File: src/rtl/sdio_switch_sequencer_if.sv
`default_nettype none
// +--------------------------------------------------------------------+
// | sdio_switch_sequencer_if : APB slave bus bundle for the sequencer   |
// | Rev 1.0                                                            |
// +--------------------------------------------------------------------+
interface sdio_switch_sequencer_if;
   logic        psel;
   logic        penable;
   logic        pwrite;
   logic [31:0] paddr;
   logic [31:0] pwdata;
   logic [31:0] prdata;
   logic        pready;
   logic        pslverr;

   modport master (
      output psel, penable, pwrite, paddr, pwdata,
      input  prdata, pready, pslverr
   );

   modport slave (
      input  psel, penable, pwrite, paddr, pwdata,
      output prdata, pready, pslverr
   );
endinterface
`default_nettype wire

File: src/rtl/sdio_switch_sequencer.sv
`default_nettype none
// +--------------------------------------------------------------------+
// | sdio_switch_sequencer : APB-controlled SD/eMMC mux switch sequence  |
// | (drain host, power off, flip select, power on, settle). Rev 1.0    |
// +--------------------------------------------------------------------+
module sdio_switch_sequencer #(
   parameter logic        RESET_SEL   = 1'b0,
   parameter logic [15:0] SETTLE_RST  = 16'd50000,
   parameter logic [15:0] TIMEOUT_RST = 16'hFFFF
) (
   input  wire                           pclk,
   input  wire                           presetn,
   sdio_switch_sequencer_if.slave        apb,
   input  wire                           host_busy,
   output logic                          SDIO_control,
   output logic                          card_pwr_en,
   output logic                          seq_irq
);

   typedef enum logic [2:0] {
      S_IDLE    = 3'd0,
      S_DRAIN   = 3'd1,
      S_PWR_OFF = 3'd2,
      S_SWITCH  = 3'd3,
      S_PWR_ON  = 3'd4,
      S_DONE    = 3'd5
   } state_t;

   state_t      state_q, state_d;
   logic [15:0] cnt_q, cnt_d;
   logic        sel_q, sel_d;
   logic        pwr_q, pwr_d;
   logic        tgt_q, tgt_d;
   logic        same_q, same_d;
   logic        target_q, target_d;
   logic        irq_en_q, irq_en_d;
   logic        done_q, done_d;
   logic        terr_q, terr_d;
   logic [15:0] settle_q, settle_d;
   logic [15:0] timeout_q, timeout_d;
   logic [31:0] prdata_q, prdata_d;
   logic        pready_q, pready_d;
   logic        pslverr_q, pslverr_d;
   logic        irq_q, irq_d;

   logic        w_setup;
   logic        w_wr;
   logic [1:0]  w_addr;
   logic        w_go_ok;
   logic        w_set_done;
   logic        w_set_terr;
   logic [15:0] w_settle_ld;
   logic [31:0] w_rdata;
   logic        w_unused;

   assign w_setup     = apb.psel & ~apb.penable;
   assign w_wr        = apb.psel & apb.penable & pready_q & apb.pwrite;
   assign w_addr      = apb.paddr[3:2];
   // A GO flagged with pslverr in its setup phase must not start anything.
   assign w_go_ok     = w_wr & (w_addr == 2'd0) & apb.pwdata[1] & ~pslverr_q & (state_q == S_IDLE);
   assign w_settle_ld = (settle_q == 16'd0) ? 16'd0 : settle_q - 16'd1;
   assign w_unused    = ^{apb.paddr[31:4], apb.paddr[1:0], apb.pwdata[31:16]};

   always_comb begin
      state_d    = state_q;
      cnt_d      = cnt_q;
      sel_d      = sel_q;
      pwr_d      = pwr_q;
      tgt_d      = tgt_q;
      same_d     = 1'b0;
      w_set_done = same_q;
      w_set_terr = 1'b0;
      case (state_q)
         S_IDLE: begin
            if (w_go_ok) begin
               tgt_d = apb.pwdata[0];
               if (apb.pwdata[0] == sel_q) begin
                  same_d = 1'b1;
               end else begin
                  state_d = S_DRAIN;
                  cnt_d   = timeout_q;
               end
            end
         end
         S_DRAIN: begin
            // A counter loaded with 0 never reaches 1, so it waits forever.
            if (!host_busy) begin
               state_d = S_PWR_OFF;
               pwr_d   = 1'b0;
               cnt_d   = w_settle_ld;
            end else if (cnt_q == 16'd1) begin
               state_d    = S_IDLE;
               w_set_terr = 1'b1;
            end else if (cnt_q != 16'd0) begin
               cnt_d = cnt_q - 16'd1;
            end
         end
         S_PWR_OFF: begin
            if (cnt_q == 16'd0) begin
               state_d = S_SWITCH;
               sel_d   = tgt_q;
            end else begin
               cnt_d = cnt_q - 16'd1;
            end
         end
         S_SWITCH: begin
            state_d = S_PWR_ON;
            pwr_d   = 1'b1;
            cnt_d   = w_settle_ld;
         end
         S_PWR_ON: begin
            if (cnt_q == 16'd0) begin
               state_d = S_DONE;
            end else begin
               cnt_d = cnt_q - 16'd1;
            end
         end
         S_DONE: begin
            state_d    = S_IDLE;
            w_set_done = 1'b1;
         end
         default: state_d = S_IDLE;
      endcase
   end

   always_comb begin
      case (w_addr)
         2'd0:    w_rdata = {29'd0, irq_en_q, 1'b0, target_q};
         2'd1:    w_rdata = {25'd0, state_q, done_q, terr_q, (state_q != S_IDLE), sel_q};
         2'd2:    w_rdata = {16'd0, settle_q};
         default: w_rdata = {16'd0, timeout_q};
      endcase
   end

   always_comb begin
      target_d  = target_q;
      irq_en_d  = irq_en_q;
      settle_d  = settle_q;
      timeout_d = timeout_q;
      if (w_wr) begin
         case (w_addr)
            2'd0: begin
               target_d = apb.pwdata[0];
               irq_en_d = apb.pwdata[2];
            end
            2'd2:    settle_d  = apb.pwdata[15:0];
            2'd3:    timeout_d = apb.pwdata[15:0];
            default: ;
         endcase
      end
      // Hardware set beats a simultaneous write-1-to-clear.
      done_d    = (done_q & ~(w_wr & (w_addr == 2'd1) & apb.pwdata[3])) | w_set_done;
      terr_d    = (terr_q & ~(w_wr & (w_addr == 2'd1) & apb.pwdata[2])) | w_set_terr;
      irq_d     = irq_en_d & (done_d | terr_d);
      pready_d  = w_setup;
      prdata_d  = (w_setup & ~apb.pwrite) ? w_rdata : 32'd0;
      pslverr_d = w_setup & apb.pwrite & (w_addr == 2'd0) & apb.pwdata[1] & (state_q != S_IDLE);
   end

   always_ff @(posedge pclk) begin
      if (!presetn) begin
         state_q   <= S_IDLE;
         cnt_q     <= 16'd0;
         sel_q     <= RESET_SEL;
         pwr_q     <= 1'b1;
         tgt_q     <= RESET_SEL;
         same_q    <= 1'b0;
         target_q  <= RESET_SEL;
         irq_en_q  <= 1'b0;
         done_q    <= 1'b0;
         terr_q    <= 1'b0;
         settle_q  <= SETTLE_RST;
         timeout_q <= TIMEOUT_RST;
         prdata_q  <= 32'd0;
         pready_q  <= 1'b0;
         pslverr_q <= 1'b0;
         irq_q     <= 1'b0;
      end else begin
         state_q   <= state_d;
         cnt_q     <= cnt_d;
         sel_q     <= sel_d;
         pwr_q     <= pwr_d;
         tgt_q     <= tgt_d;
         same_q    <= same_d;
         target_q  <= target_d;
         irq_en_q  <= irq_en_d;
         done_q    <= done_d;
         terr_q    <= terr_d;
         settle_q  <= settle_d;
         timeout_q <= timeout_d;
         prdata_q  <= prdata_d;
         pready_q  <= pready_d;
         pslverr_q <= pslverr_d;
         irq_q     <= irq_d;
      end
   end

   assign apb.prdata  = prdata_q;
   assign apb.pready  = pready_q;
   assign apb.pslverr = pslverr_q;
   assign SDIO_control = sel_q;
   assign card_pwr_en  = pwr_q;
   assign seq_irq      = irq_q;

endmodule
`default_nettype wire

File: src/flat_wrapper.sv
// flat-port wrapper written by rule: the top's interface ports become plain ports
module sdio_switch_sequencer_flat 
#(
   parameter logic        RESET_SEL   = 1'b0,
   parameter logic [15:0] SETTLE_RST  = 16'd50000,
   parameter logic [15:0] TIMEOUT_RST = 16'hFFFF
)
  (pclk, presetn, host_busy, SDIO_control, card_pwr_en, seq_irq, apb_psel, apb_penable, apb_pwrite, apb_paddr, apb_pwdata, apb_prdata, apb_pready, apb_pslverr);
  sdio_switch_sequencer_if apb_i ();
  input  wire pclk;
  input  wire presetn;
  input  wire host_busy;
  output logic SDIO_control;
  output logic card_pwr_en;
  output logic seq_irq;
  input wire logic [$bits(apb_i.psel)-1:0] apb_psel;
  input wire logic [$bits(apb_i.penable)-1:0] apb_penable;
  input wire logic [$bits(apb_i.pwrite)-1:0] apb_pwrite;
  input wire logic [$bits(apb_i.paddr)-1:0] apb_paddr;
  input wire logic [$bits(apb_i.pwdata)-1:0] apb_pwdata;
  output wire logic [$bits(apb_i.prdata)-1:0] apb_prdata;
  output wire logic [$bits(apb_i.pready)-1:0] apb_pready;
  output wire logic [$bits(apb_i.pslverr)-1:0] apb_pslverr;
  assign apb_i.psel = apb_psel;
  assign apb_i.penable = apb_penable;
  assign apb_i.pwrite = apb_pwrite;
  assign apb_i.paddr = apb_paddr;
  assign apb_i.pwdata = apb_pwdata;
  assign apb_prdata = apb_i.prdata;
  assign apb_pready = apb_i.pready;
  assign apb_pslverr = apb_i.pslverr;
  sdio_switch_sequencer #(.RESET_SEL(RESET_SEL), .SETTLE_RST(SETTLE_RST), .TIMEOUT_RST(TIMEOUT_RST)) u_core (.pclk(pclk), .presetn(presetn), .apb(apb_i), .host_busy(host_busy), .SDIO_control(SDIO_control), .card_pwr_en(card_pwr_en), .seq_irq(seq_irq));
endmodule
File: config.mk
export PLATFORM = asap7
export DESIGN_NAME = sdio_switch_sequencer_flat
export DESIGN_NICKNAME = d
export VERILOG_FILES = /design/src/rtl/sdio_switch_sequencer_if.sv /design/src/rtl/sdio_switch_sequencer.sv /design/src/flat_wrapper.sv
export SDC_FILE = /design/constraint.sdc
export NUM_CORES = 1
export LEC_CHECK = 0
export BUFFER_PORTS_ARGS = -buffer_cell BUFx2_ASAP7_75t_R
export CAP_MARGIN = 20
export CORE_ASPECT_RATIO = 1.2
export CORE_MARGIN = 1.5
export CORE_UTILIZATION = 44
export CORNER = BC
export CTS_CLUSTER_SIZE = 20
export DETAILED_ROUTE_END_ITERATION = 10
export PLACE_DENSITY_LB_ADDON = 0.2
export SYNTH_ARGS = -nofsm -noshare
export SYNTH_HDL_FRONTEND = slang
export SYNTH_SLANG_ARGS = --single-unit
File: constraint.sdc
# times in ps, capacitances in fF
create_clock -name pclk -period 250 [get_ports pclk]
set_input_delay 50 -clock pclk [delete_from_list [all_inputs] [get_ports pclk]]
set_output_delay 50 -clock pclk [all_outputs]
set_load 5 [all_outputs]
==> Word level (Yosys, flattened, before mapping) <==
Index checks and enable logic that the tools add are counted.
{ "totals": {"register_bits": 94, "input_bits": 70, "output_inout_bits": 37, "wordCells": 108} }
{ "op_classes": {"add_sub_neg": 2, "n_eq_ne": 19, "mux": 25, "bitwise": 27, "n_reduce_logical": 19} }
{ "ops": {"columns": ["operator", "count"], "rows": [
  ["16-bit two-way mux", 7],
  ["16-bit case mux with 4 select lines", 1],
  ["16-bit case mux with 3 select lines", 1],
  ["16-bit logical NOT", 2],
  ["16-bit by 1-bit subtractor with 16-bit output, second input constant", 2],
  ["1-bit bitwise AND", 19],
  ["3-bit two-way mux", 6],
  ["16-bit by 1-bit equality test with 1-bit output, second input constant", 1],
  ["16-bit nonzero test", 1],
  ["3-bit case mux with 5 select lines", 1],
  ["2-bit AND reduction", 7],
  ["1-bit two-way mux", 8],
  ["3-bit by 2-bit equality test with 1-bit output, second input constant", 2],
  ["3-bit equality test, second input constant", 2],
  ["2-bit by 1-bit != test with 1-bit output, second input constant", 3],
  ["2-bit != test, second input constant", 3],
  ["3-bit by 2-bit != test with 1-bit output, second input constant", 2],
  ["6-bit AND reduction", 1],
  ["1-bit inverter", 5],
  ["5-bit AND reduction", 1],
  ["2-bit equality test, second input constant", 2],
  ["4-bit nonzero test", 1],
  ["3-bit by 1-bit equality test with 1-bit output, second input constant", 1],
  ["3-bit logical NOT", 1],
  ["10 further kinds", 12]
]} }

==> Depth between registers and ports, before layout <==
Gate-level depths: netlist (run 1).
{ "depth": {"depth_word": 10, "ltp_mapped": 8, "mapped_depth_nobuf": 6} }

==> Worst setup path before layout (run 1) <==
OpenSTA, ideal clock, no wires.
{ "synth_timing": {"kind": "input-to-reg", "start": "input apb_paddr[3]", "end": "register u_core.cnt_q[10]", "setup_ps": 10.1, "arrival_ps": 214.8, "t_required_ps": 239.9, "slack_ps": 25.1, "stages": 8, "path_buffers": 3, "path_cell_list": "BUFx6f -> NOR2x2 -> AND5x2 -> AOI21x1 -> OR4x2 -> BUFx6f -> BUFx3 -> OA211x2"} }
{ "synth_between": {"elab_chain_len": 7} }
{ "synth_rtl": {"columns": ["element", "line_no", "source"], "rows": [
  ["from (decl)", "flat_wrapper.sv:19", "input wire logic [$bits(apb_i.paddr)-1:0] apb_paddr;"],
  ["2-bit logical NOT", "sdio_switch_sequencer.sv:60", "assign w_go_ok = w_wr & (w_addr == 2'd0) & apb.pwdata[1] & ~pslverr_q & (state_q == S_IDLE);"],
  ["1-bit bitwise AND (4 in a row)", "sdio_switch_sequencer.sv:60", null],
  ["2-bit by 1-bit != test with 1-bit output (no source line)", null, null],
  ["6-bit AND reduction (no source line)", null, null],
  ["to (signal assigned)", "sdio_switch_sequencer.sv:180", "cnt_q <= cnt_d;"],
  ["to (decl)", "sdio_switch_sequencer.sv:30", "logic [15:0] cnt_q, cnt_d;"]
]} }
Every way passes these cells.
A chain may end at the register's enable or synchronous reset.

==> Final worst setup path (run 1) <==
{ "layout_timing": {"start": "register u_core.cnt_q[9]", "end": "register u_core.cnt_q[6]"} }
{ "layout_between": {"elab_chain_len": 3, "elab_cells_between_ends": 7, "classes_between": "eq/ne (4); reduce/logical (3)"} }
{ "layout_rtl": {"columns": ["element", "line_no", "source"], "rows": [
  ["16-bit by 1-bit equality test with 1-bit output, or another cell as far along", "sdio_switch_sequencer.sv:91", "end else if (cnt_q == 16'd1) begin"],
  ["3-bit != test (no source line), or another cell as far along", null, null],
  ["6-bit AND reduction (no source line) (*)", null, null]
]} }
Every way passes the cells marked *; elsewhere a longest branch is shown, timed or not.

==> qor.csv, run 1 <==
stage,metric,value,unit
final_layout,flip-flop and latch area,22.7,um2
die,horizontal die dimension,14.1,um
worst_setup_path,maximum fanout encountered on the critical timing path,23,
logic_synthesis,combinational family with the most area after synthesis,simple AND/OR/NAND/NOR gates,
logic_synthesis,number of flip-flops and latches in the synthesized netlist,78,
detailed_routing,WL per Instance,1.91,um
detailed_routing,number of design-rule violations left by the first detailed-router iteration,100,
final_layout,area of combinational cells with multiple inputs,35.2,um2
clocking,clock-pin slew on the worst setup and hold paths,19,ps
worst_setup_path,worst endpoint required time,290,ps
grt,via count of the first global-routing pass,4173,
worst_setup_path,CP dominant cell by count,AND3x1,
sta,total count of max-transition violations in the final report,0,
placed_design,post-placement cell count,658,
logic_synthesis,adder-cell share of the synthesized area,0,%
sta,setup repair after global routing missed its margin,no,
clocking,clk buf depth,2,
detailed_routing,final WL,1290,um
die,die height,16.3,um
logic_synthesis,"area fraction in and, or, nand and nor cells after synthesis",27.4,%
placed_design,Routability Congestion,0.530,
final_layout,diode count,0,
run,max-capacitance violation count,0,
power_and_ir_drop,register share of total power,45.6,%
final_layout,final instance area,73.3,um2
detailed_routing,number of detailed-routing iterations run before antenna repair,3,
power_and_ir_drop,combinational share of power,8.0,%
die,number of top-level design ports,107,
die,Starting Density,45.3,%
sta,total setup violations reported at the end of the flow,0,
detailed_routing,Via density,6.75,
final_layout,non-filler instance count after layout,674,
clocking,Clock Tree Root,BUFx4,
power_and_ir_drop,fraction of power spent switching nets,21.9,%
worst_setup_path,WP data arrival,269,ps
sta,final hold violation count,0,
power_and_ir_drop,net switching power figure,0.227,mW
placed_design,total cell area at the placement stage,70.5,um2
die,CORE AREA,143,um2
clocking,total clock sinks,78,
worst_setup_path,critical path buffer and inverter count,1,
detailed_routing,number of nets still failing antenna checks after routing,0,
worst_setup_path,startpoint types,flop,
grt,total global routing track utilization,6.98,%
sta,slew at the pin closest to its max-slew limit,105,ps
run_status,run status,"complete, no violations",
placed_design,post-detailed-placement half-perimeter wirelength,994,um
detailed_routing,number of remaining DRC errors,0,
die,floorplan row count,48,
power_and_ir_drop,PwrDens,14200,nW/um2
detailed_routing,detailed-route via count,4550,
final_layout,final core utilization,51.4,%
power_and_ir_drop,share of power burned in the clock network,46.4,%
logic_synthesis,cell area after technology mapping,64.6,um2
clocking,# hold bufs at CTS,0,
die,die area,229,um2
final_layout,ratio of cells with drive above 1 in the final layout,40.8,%
sta,worst-case setup margin in the final layout,21.4,ps
sta,portion of the clock cycle consumed by the worst path in the final layout,91.4,%
sta,worst setup skew after layout,2.91,ps
worst_setup_path,Crit. End Element,flop,
min_path,Min-Delay Path Class,in2reg,
worst_setup_path,critical path's slowest cell,DFFHQNx1,
power_and_ir_drop,internal power,0.810,mW
worst_setup_path,critical setup path kind,reg2reg,
power_and_ir_drop,Pleak,52.7,nW
clocking,number of gates resized after CTS,0,
clocking,insertion delay of the later-clocked pin in the worst-skew pair,48,ps
clocking,CTS tree,done,
power_and_ir_drop,maximum resistive drop on vdd,5380,uV
worst_setup_path,cell family with the largest share of critical-path delay,simple AND/OR/NAND/NOR gates,
final_layout,number of fillers in the final layout,759,
sta,Tmin final,229,ps
clocking,Inserted Clock Buffers,9,
logic_synthesis,register area share after synthesis,35.2,%
logic_synthesis,xor-xnor portion of the synthesized cell area,5.95,%
grt,wire length of the first global-routing pass,2050,um
logic_synthesis,"Distinct cells, synth",32,
clocking,deepest level of the CTS H-tree,3,
placed_design,dpl ws,16.5,ps
final_layout,number of nets in the layout,643,
final_layout,Synth-to-Final Area Change,13.4,%
logic_synthesis,compound-gate portion of the synthesized area,21.0,%
grt,grt ovf,0,
placed_design,Buffers on Ports,44,
logic_synthesis,total of warnings raised by yosys,1,
clocking,setup fix buffers added after clock tree synthesis,0,
sta,remaining max-slew budget at the tightest pin,67.3,%
grt,pin count of the biggest net entering global routing,42,
sta,summed negative setup slack over all endpoints,0,ps
worst_setup_path,Max stage delay on crit path,50,ps
worst_setup_path,cell breakdown of the critical path,AND4x1 > AND3x1 > AND3x1 > OR4x2 > BUFx6f > OR3x1 > AND3x1,
sta,top achievable clock speed,4.37,GHz
logic_synthesis,average footprint of a synthesized cell,0.126,um2
logic_synthesis,Cells after Synth,515,
==> registers in the layout (all words and copies together), names as in the netlist <==
| name | cells |
|---|---|
| u_core.target_q | 1 |
| u_core.apb.prdata | 16 |
| u_core.SDIO_control | 1 |
| u_core.state_q | 3 |
| u_core.apb.pready | 1 |
| u_core.tgt_q | 1 |
| u_core.apb.pslverr | 1 |
| u_core.cnt_q | 16 |
| u_core.irq_en_q | 1 |
| u_core.terr_q | 1 |
| u_core.same_q | 1 |
| u_core.timeout_q | 16 |
| u_core.seq_irq | 1 |
| u_core.done_q | 1 |
| u_core.settle_q | 16 |
| u_core.card_pwr_en | 1 |
==> cells in the final DEF (no fill, tap or decap), types with 15 or more instances in the layout <==
cell type  count
DFFHQNx1      78
NAND2x1       71
OA21x2        20
AND4x1        15
BUFx3         30
AND2x2        17
XNOR2x2       18
OA211x2       44
INVx1         61
TIELOx1       16
AO21x1        22
OR2x2         19
BUFx2         45
AND3x1        32
==> through the flow <==
step / hold slack, ps / power (mW)
floorplan: 46.0 / 0.561
global placement: 47.1 / 0.574
detailed placement: 46.7 / 0.574
CTS: 13.0 / 1.04
global route: 11.2 / 1.06
finish: 15.3 / 1.04
==> tightest hold or removal path, delay by kind of cell <==
kind	cells	cell delay, ps
AO/OA/AOI/OAI	1	6
buffers and inverters	1	12
AND/OR/NAND/NOR	1	8
==> cells by family (layout without fill, tap and decap cells) <==
group                     Yosys count  in the layout
AOI/OAI and AO/OA                 117            117
other                               1             16
DFF                                78             78
buffers and inverters             107            155
and+or+nand+nor                   188            188
xor gates and xnor gates           24             24
==> per-layer routing <==
| layer | track usage [%] | routed length (um) | up-vias |
|---|---|---|---|
| M3 | 13.8 | 626 | 180 |
| M4 | 1.47 | 77 | 56 |
| M6 | 0 | 0 | 0 |
| M5 | 3.19 | 60 | 0 |
| M1 | - | - | 1837 |
| M7 | 0 | 0 | - |
| M2 | 15.4 | 521 | 2477 |
==> final cells by class <==
cell class | count | share of cell area (%)
Timing Repair Buffer | 78 | 8.75
Clock inverter | 1 | 0.0994
Inverter | 61 | 3.64
Sequential cell | 78 | 31.0
Multi-Input combinational cell | 329 | 47.9
Tap cell | 96 | 3.82
Tie cell | 16 | 0.954
Clock buffer | 15 | 3.78
==> synth_stat cells (all sizes together) <==
cell type | instances | area, um2
OAI21 | 5 | 0.583
OR3 | 11 | 0.962
AO32 | 1 | 0.117
AO222 | 10 | 1.75
AND2 | 17 | 1.49
NAND2 | 72 | 6.36
OA21 | 20 | 2.04
BUF | 46 | 4.04
NOR2 | 14 | 1.28
AND3 | 32 | 2.80
AOI21 | 7 | 0.816
AND5 | 6 | 1.40
OA211 | 44 | 5.13
AO221 | 1 | 0.146
AOI211 | 2 | 0.350
XNOR2 | 18 | 2.89
TIELO | 1 | 0.0437
OR2 | 19 | 1.66
OAI22 | 5 | 0.729
DFFHQN | 78 | 22.7
INV | 61 | 2.67
OR4 | 1 | 0.117
XOR2 | 6 | 0.962
AND4 | 16 | 1.65
AO21 | 22 | 1.92
==> path summary, 6_finish.rpt <==
check	depth (start not counted)	slack, ps	from	to
setup reg to reg	7	21	u_core.cnt_q[9]$_SDFFE_PN0P_	u_core.cnt_q[6]$_SDFFE_PN0P_
hold / removal	3	15	apb_pwdata[6]	u_core.settle_q[6]$_SDFFE_PN1P_
hold reg to reg	2	47	u_core.timeout_q[11]$_SDFFE_PN1P_	u_core.timeout_q[11]$_SDFFE_PN1P_
setup / recovery	7	21	u_core.cnt_q[9]$_SDFFE_PN0P_	u_core.cnt_q[6]$_SDFFE_PN0P_
==> power by group through the flow <==
stage / clock network (mW) / registers (mW) / logic (mW)
after global routing: 0.500 / 0.473 / 0.0864
after floorplan: 0 / 0.492 / 0.0690
after global placement: 0 / 0.492 / 0.0822
after CTS: 0.486 / 0.473 / 0.0827
after detailed placement: 0 / 0.492 / 0.0824
final: 0.482 / 0.473 / 0.0827
No activity file was read; power rests on OpenSTA's default activity.
==> run 2: changes to the inputs <==
RECOVER_POWER = 25   (was not set)
==> run 2 against run 1 <==
Net effect:
- clock power about the same
- first-iteration DRC count unchanged
- clock skew barely moved
- total power about the same
- global-route usage unchanged
- maximum frequency barely moved
- non-clock buffer count unchanged
- via count barely moved
- register-to-register slack hardly changed
- flip-flop and latch count stayed put
- largest power group unchanged
==> qor.csv, run 2 (synthesized netlist as in run 1, its figures left out) <==
stage,metric,value,unit,change
run_status,run status,"complete, no violations",,
clocking,Inserted Clock Buffers,9,,unchanged
detailed_routing,WL per Instance,1.91,um,unchanged
power_and_ir_drop,PwrDens,14200,nW/um2,about the same
detailed_routing,number of design-rule violations left by the first detailed-router iteration,100,,unchanged
placed_design,post-placement cell count,658,,unchanged
final_layout,diode count,0,,unchanged
die,die height,16.3,um,unchanged
clocking,clk buf depth,2,,unchanged
die,CORE AREA,143,um2,unchanged
power_and_ir_drop,maximum resistive drop on vdd,5380,uV,about the same
min_path,Min-Delay Path Class,in2reg,,
sta,total setup violations reported at the end of the flow,0,,unchanged
placed_design,Routability Congestion,0.530,,unchanged
run,max-capacitance violation count,0,,unchanged
clocking,insertion delay of the later-clocked pin in the worst-skew pair,48,ps,about the same
sta,top achievable clock speed,4.37,GHz,about the same
grt,grt ovf,0,,unchanged
sta,Worst Hold Margin,15.3,ps,-0.00540 ps
grt,wire length of the first global-routing pass,2050,um,unchanged
placed_design,total cell area at the placement stage,70.5,um2,unchanged
final_layout,"commonest non-fill, non-tap cells in the layout","DFFHQNx1 (78), NAND2x1 (71), INVx1 (61), BUFx2 (51), OA211x2 (44)",,
worst_setup_path,critical setup path kind,reg2reg,,
grt,via count of the first global-routing pass,4173,,unchanged
detailed_routing,Via density,6.75,,about the same
sta,Tmin final,229,ps,+0.00650 ps
sta,final hold violation count,0,,unchanged
worst_setup_path,cell breakdown of the critical path,AND4x1 > AND3x1 > AND3x1 > OR4x2 > BUFx6f > OR3x1 > AND3x1,,
sta,summed negative setup slack over all endpoints,0,ps,unchanged
detailed_routing,number of detailed-routing iterations run before antenna repair,3,,unchanged
die,floorplan row count,48,,unchanged
power_and_ir_drop,Pleak,52.5,nW,-0.35%
final_layout,ratio of cells with drive above 1 in the final layout,40.8,%,unchanged
worst_setup_path,critical path's slowest cell,DFFHQNx1,,
detailed_routing,number of nets still failing antenna checks after routing,0,,unchanged
sta,portion of the clock cycle consumed by the worst path in the final layout,91.4,%,about the same
clocking,CTS tree,done,,
final_layout,most common library cell in the layout ignoring fill and taps,DFFHQNx1,,
sta,slew at the pin closest to its max-slew limit,105,ps,-0.00296 ps
placed_design,Buffers on Ports,44,,unchanged
final_layout,Synth-to-Final Area Change,13.3,%,
worst_setup_path,WP data arrival,269,ps,about the same
clocking,setup fix buffers added after clock tree synthesis,0,,unchanged
detailed_routing,detailed-route via count,4552,,+0.044%
clocking,total clock sinks,78,,unchanged
sta,total count of max-transition violations in the final report,0,,unchanged
die,number of top-level design ports,107,,unchanged
final_layout,final core utilization,51.3,%,-0.061 points
die,die area,229,um2,unchanged
clocking,Clock Tree Root,BUFx4,,
clocking,deepest level of the CTS H-tree,3,,unchanged
worst_setup_path,critical path buffer and inverter count,1,,unchanged
detailed_routing,number of remaining DRC errors,0,,unchanged
sta,setup repair after global routing missed its margin,no,,
worst_setup_path,cell family with the largest share of critical-path delay,simple AND/OR/NAND/NOR gates,,
worst_setup_path,startpoint types,flop,,
clocking,number of gates resized after CTS,0,,unchanged
clocking,clock-pin slew on the worst setup and hold paths,19,ps,about the same
worst_setup_path,maximum fanout encountered on the critical timing path,23,,unchanged
die,Starting Density,45.3,%,unchanged
sta,remaining max-slew budget at the tightest pin,67.3,%,about the same
worst_setup_path,worst endpoint required time,290,ps,about the same
die,horizontal die dimension,14.1,um,unchanged
final_layout,non-filler instance count after layout,674,,unchanged
final_layout,final instance area,73.2,um2,-0.12%
worst_setup_path,Crit. End Element,flop,,
grt,pin count of the biggest net entering global routing,42,,unchanged
worst_setup_path,Max stage delay on crit path,50,ps,about the same
grt,total global routing track utilization,6.98,%,unchanged
placed_design,post-detailed-placement half-perimeter wirelength,994,um,unchanged
clocking,# hold bufs at CTS,0,,unchanged
final_layout,number of nets in the layout,643,,unchanged
sta,worst setup skew after layout,2.89,ps,-0.0233 ps
detailed_routing,final WL,1290,um,unchanged
worst_setup_path,CP dominant cell by count,AND3x1,,
==> run 2: cell types whose count changed in the layout (fill, tap and decap cells not counted) <==
cell   delta
BUFx2     +6
BUFx3     -6
==> run 2: routing by layer <==
metal / up-vias / wire, um / GRT usage [%]
M7: - / 0 / 0
M3: 181 / 626 / 13.8
M6: 0 / 0 / 0
M5: 0 / 60 / 3.19
M1: 1837 / - / -
M4: 56 / 78 / 1.47
M2: 2478 / 520 / 15.4
==> run 2: path summary, 6_finish.rpt <==
check | start | depth (start not counted) | end | slack [ps]
min | apb_pwdata[6] | 3 | u_core.settle_q[6]$_SDFFE_PN1P_ | 15
max reg2reg | u_core.cnt_q[9]$_SDFFE_PN0P_ | 7 | u_core.cnt_q[6]$_SDFFE_PN0P_ | 21
min reg2reg | u_core.timeout_q[11]$_SDFFE_PN1P_ | 2 | u_core.timeout_q[11]$_SDFFE_PN1P_ | 47
max | u_core.cnt_q[9]$_SDFFE_PN0P_ | 7 | u_core.cnt_q[6]$_SDFFE_PN0P_ | 21
==> run 2: tightest hold or removal path: cells and delay by family <==
family,cells,cell delay [ps]
AND/OR/NAND/NOR,1,8
AO/OA/AOI/OAI,1,6
buffers and inverters,1,12
==> run 2: report_power, final <==
group	switching [mW]	total (mW)	leakage (nW)	internal [mW]
clock	0.176	0.482	2.60	0.305
sequential	0.00192	0.473	11.9	0.471
combinational	0.0490	0.0823	38.0	0.0333
total	0.227	1.04	52.5	0.810
==> run 2: area by class of cell <==
type                            instances  area, um2
Sequential cell                        78       22.7
Clock buffer                           15       2.77
Timing Repair Buffer                   78       6.33
Tap cell                               96       2.80
Clock inverter                          1     0.0729
Tie cell                               16      0.700
Inverter                               61       2.67
Fill cell                             762       69.5
Multi-Input combinational cell        329       35.2
==> run 2: stage by stage <==
| step | total power [mW] | worst slack (ps) |
|---|---|---|
| after detailed placement | 0.574 | 16.5 |
| after CTS | 1.04 | 24.4 |
| after global placement | 0.574 | 16.4 |
| after floorplan | 0.561 | 25.1 |
| after global routing | 1.06 | 13.1 |
| final | 1.04 | 21.4 |
==> run 3: changes to the inputs <==
RECOVER_POWER = 50   (was 25)
==> run 3 against run 2 <==
Net effect:
- sequential share of layout area about the same
- register-to-register slack about the same
- sequential power about the same
- critical endpoint unchanged
- via count down 0.46%
- count of clock-buffer cells in the layout unchanged
- clock skew about the same
- maximum frequency about the same
- largest cell class unchanged
- die area unchanged
- non-clock buffer count unchanged
==> qor.csv, run 3 (synthesized netlist as in run 1, its figures left out) <==
stage,metric,value,unit,change
final_layout,diode count,0,,unchanged
min_path,Min-Delay Path Class,in2reg,,
clocking,Clock Tree Root,BUFx4,,
die,floorplan row count,48,,unchanged
clocking,clk buf depth,2,,unchanged
detailed_routing,number of remaining DRC errors,0,,unchanged
clocking,insertion delay of the later-clocked pin in the worst-skew pair,48,ps,about the same
clocking,CTS tree,done,,
detailed_routing,detailed-route via count,4531,,-0.46%
sta,top achievable clock speed,4.37,GHz,about the same
worst_setup_path,critical setup path kind,reg2reg,,
clocking,Inserted Clock Buffers,9,,unchanged
grt,pin count of the biggest net entering global routing,42,,unchanged
die,horizontal die dimension,14.1,um,unchanged
final_layout,"commonest non-fill, non-tap cells in the layout","DFFHQNx1 (78), NAND2x1 (71), INVx1 (61), BUFx2 (53), OA211x2 (44)",,
placed_design,Routability Congestion,0.530,,unchanged
detailed_routing,WL per Instance,1.91,um,unchanged
worst_setup_path,worst endpoint required time,290,ps,about the same
die,die height,16.3,um,unchanged
grt,grt ovf,0,,unchanged
detailed_routing,final WL,1290,um,unchanged
sta,total setup violations reported at the end of the flow,0,,unchanged
worst_setup_path,cell breakdown of the critical path,AND4x1 > AND3x1 > AND3x1 > OR4x2 > BUFx6f > OR3x1 > AND3x1,,
final_layout,flip-flop and latch area,22.7,um2,unchanged
placed_design,Buffers on Ports,44,,unchanged
power_and_ir_drop,PwrDens,14200,nW/um2,about the same
sta,summed negative setup slack over all endpoints,0,ps,unchanged
detailed_routing,routed wl M4,79,um,+1.3%
detailed_routing,Via density,6.72,,-0.46%
die,Starting Density,45.3,%,unchanged
sta,portion of the clock cycle consumed by the worst path in the final layout,91.4,%,about the same
clocking,total clock sinks,78,,unchanged
worst_setup_path,cell family with the largest share of critical-path delay,simple AND/OR/NAND/NOR gates,,
detailed_routing,routed length on M3,626,um,unchanged
clocking,# hold bufs at CTS,0,,unchanged
detailed_routing,number of detailed-routing iterations run before antenna repair,3,,unchanged
placed_design,post-detailed-placement half-perimeter wirelength,994,um,unchanged
worst_setup_path,maximum fanout encountered on the critical timing path,23,,unchanged
final_layout,final instance area,73.2,um2,about the same
die,number of top-level design ports,107,,unchanged
sta,slew at the pin closest to its max-slew limit,105,ps,+0.508 ps
worst_setup_path,Crit. End Element,flop,,
sta,final hold violation count,0,,unchanged
sta,total count of max-transition violations in the final report,0,,unchanged
detailed_routing,number of design-rule violations left by the first detailed-router iteration,100,,unchanged
run,max-capacitance violation count,0,,unchanged
clocking,deepest level of the CTS H-tree,3,,unchanged
worst_setup_path,CP dominant cell by count,AND3x1,,
detailed_routing,M2 WL,520,um,unchanged
final_layout,ratio of cells with drive above 1 in the final layout,40.8,%,unchanged
final_layout,area of combinational cells with multiple inputs,35.2,um2,unchanged
placed_design,post-placement cell count,658,,unchanged
final_layout,most common library cell in the layout ignoring fill and taps,DFFHQNx1,,
grt,via count of the first global-routing pass,4173,,unchanged
clocking,clock-pin slew on the worst setup and hold paths,19,ps,about the same
sta,Tmin final,229,ps,-0.000300 ps
die,die area,229,um2,unchanged
clocking,setup fix buffers added after clock tree synthesis,0,,unchanged
detailed_routing,number of nets still failing antenna checks after routing,0,,unchanged
placed_design,total cell area at the placement stage,70.5,um2,unchanged
worst_setup_path,WP data arrival,269,ps,about the same
clocking,number of gates resized after CTS,0,,unchanged
run_status,run status,"complete, no violations",,
worst_setup_path,Max stage delay on crit path,50,ps,about the same
sta,worst setup skew after layout,2.89,ps,+0.000170 ps
worst_setup_path,critical path buffer and inverter count,1,,unchanged
worst_setup_path,critical path's slowest cell,DFFHQNx1,,
final_layout,non-filler instance count after layout,674,,unchanged
final_layout,number of nets in the layout,643,,unchanged
final_layout,number of fillers in the final layout,764,,+0.26%
sta,remaining max-slew budget at the tightest pin,67.2,%,-0.16 points
sta,setup repair after global routing missed its margin,no,,
worst_setup_path,startpoint types,flop,,
power_and_ir_drop,maximum resistive drop on vdd,5380,uV,about the same
final_layout,Synth-to-Final Area Change,13.2,%,about the same
die,CORE AREA,143,um2,unchanged
power_and_ir_drop,post-layout total power,1.04,mW,about the same
grt,total global routing track utilization,6.98,%,unchanged
grt,wire length of the first global-routing pass,2050,um,unchanged
power_and_ir_drop,Pleak,52.4,nW,-0.20%
==> run 3: cell types whose count changed in the layout (fill, tap and decap cells not counted) <==
cell / previous run / this run
BUFx2: 51 / 53
BUFx3: 24 / 22
==> run 3: metrics by stage <==
| stage | utilization (%) | setup WS (ps) | hold slack (ps) |
|---|---|---|---|
| after floorplan | - | 25.1 | 46.0 |
| after global placement | 49.4 | 16.4 | 47.1 |
| after detailed placement | 49.4 | 16.5 | 46.7 |
| after CTS | 51.4 | 24.4 | 13.0 |
| after global routing | 51.3 | 13.1 | 11.2 |
| final | 51.3 | 21.4 | 15.3 |
==> run 3: report_power, final <==
group          internal (mW)  switching [mW]
clock                  0.305           0.177
combinational         0.0333          0.0489
sequential             0.471         0.00192
total                  0.810           0.227
==> run 3: tightest hold or removal path: stages <==
cell and delay [ps]:
BUFx2 12, NOR2x1 8, OAI21x1 6
==> run 3: metal layers <==
metal | vias up | share of wire [%] | track usage (%)
M3 | 178 | 49 | 13.8
M7 | - | 0 | 0
M4 | 56 | 6.1 | 1.47
M1 | 1837 | - | -
M6 | 0 | 0 | 0
M5 | 0 | 4.7 | 3.19
M2 | 2460 | 40 | 15.4
==> run 3: path summary, 6_finish.rpt <==
| path | startpoint | endpoint | slack (ps) | cells after the start |
|---|---|---|---|---|
| worst max-delay path | u_core.cnt_q[9]$_SDFFE_PN0P_ | u_core.cnt_q[6]$_SDFFE_PN0P_ | 21 | 7 |
| worst min-delay path | apb_pwdata[6] | u_core.settle_q[6]$_SDFFE_PN1P_ | 15 | 3 |
| worst max register to register | u_core.cnt_q[9]$_SDFFE_PN0P_ | u_core.cnt_q[6]$_SDFFE_PN0P_ | 21 | 7 |
| worst min register to register | u_core.timeout_q[11]$_SDFFE_PN1P_ | u_core.timeout_q[11]$_SDFFE_PN1P_ | 47 | 2 |
==> run 3: cell type report <==
type	instances	area share, %
Tie cell	16	0.956
Clock inverter	1	0.0996
Multi-Input combinational cell	329	48.0
Timing Repair Buffer	78	8.60
Clock buffer	15	3.78
Tap cell	96	3.82
Inverter	61	3.64
Sequential cell	78	31.1
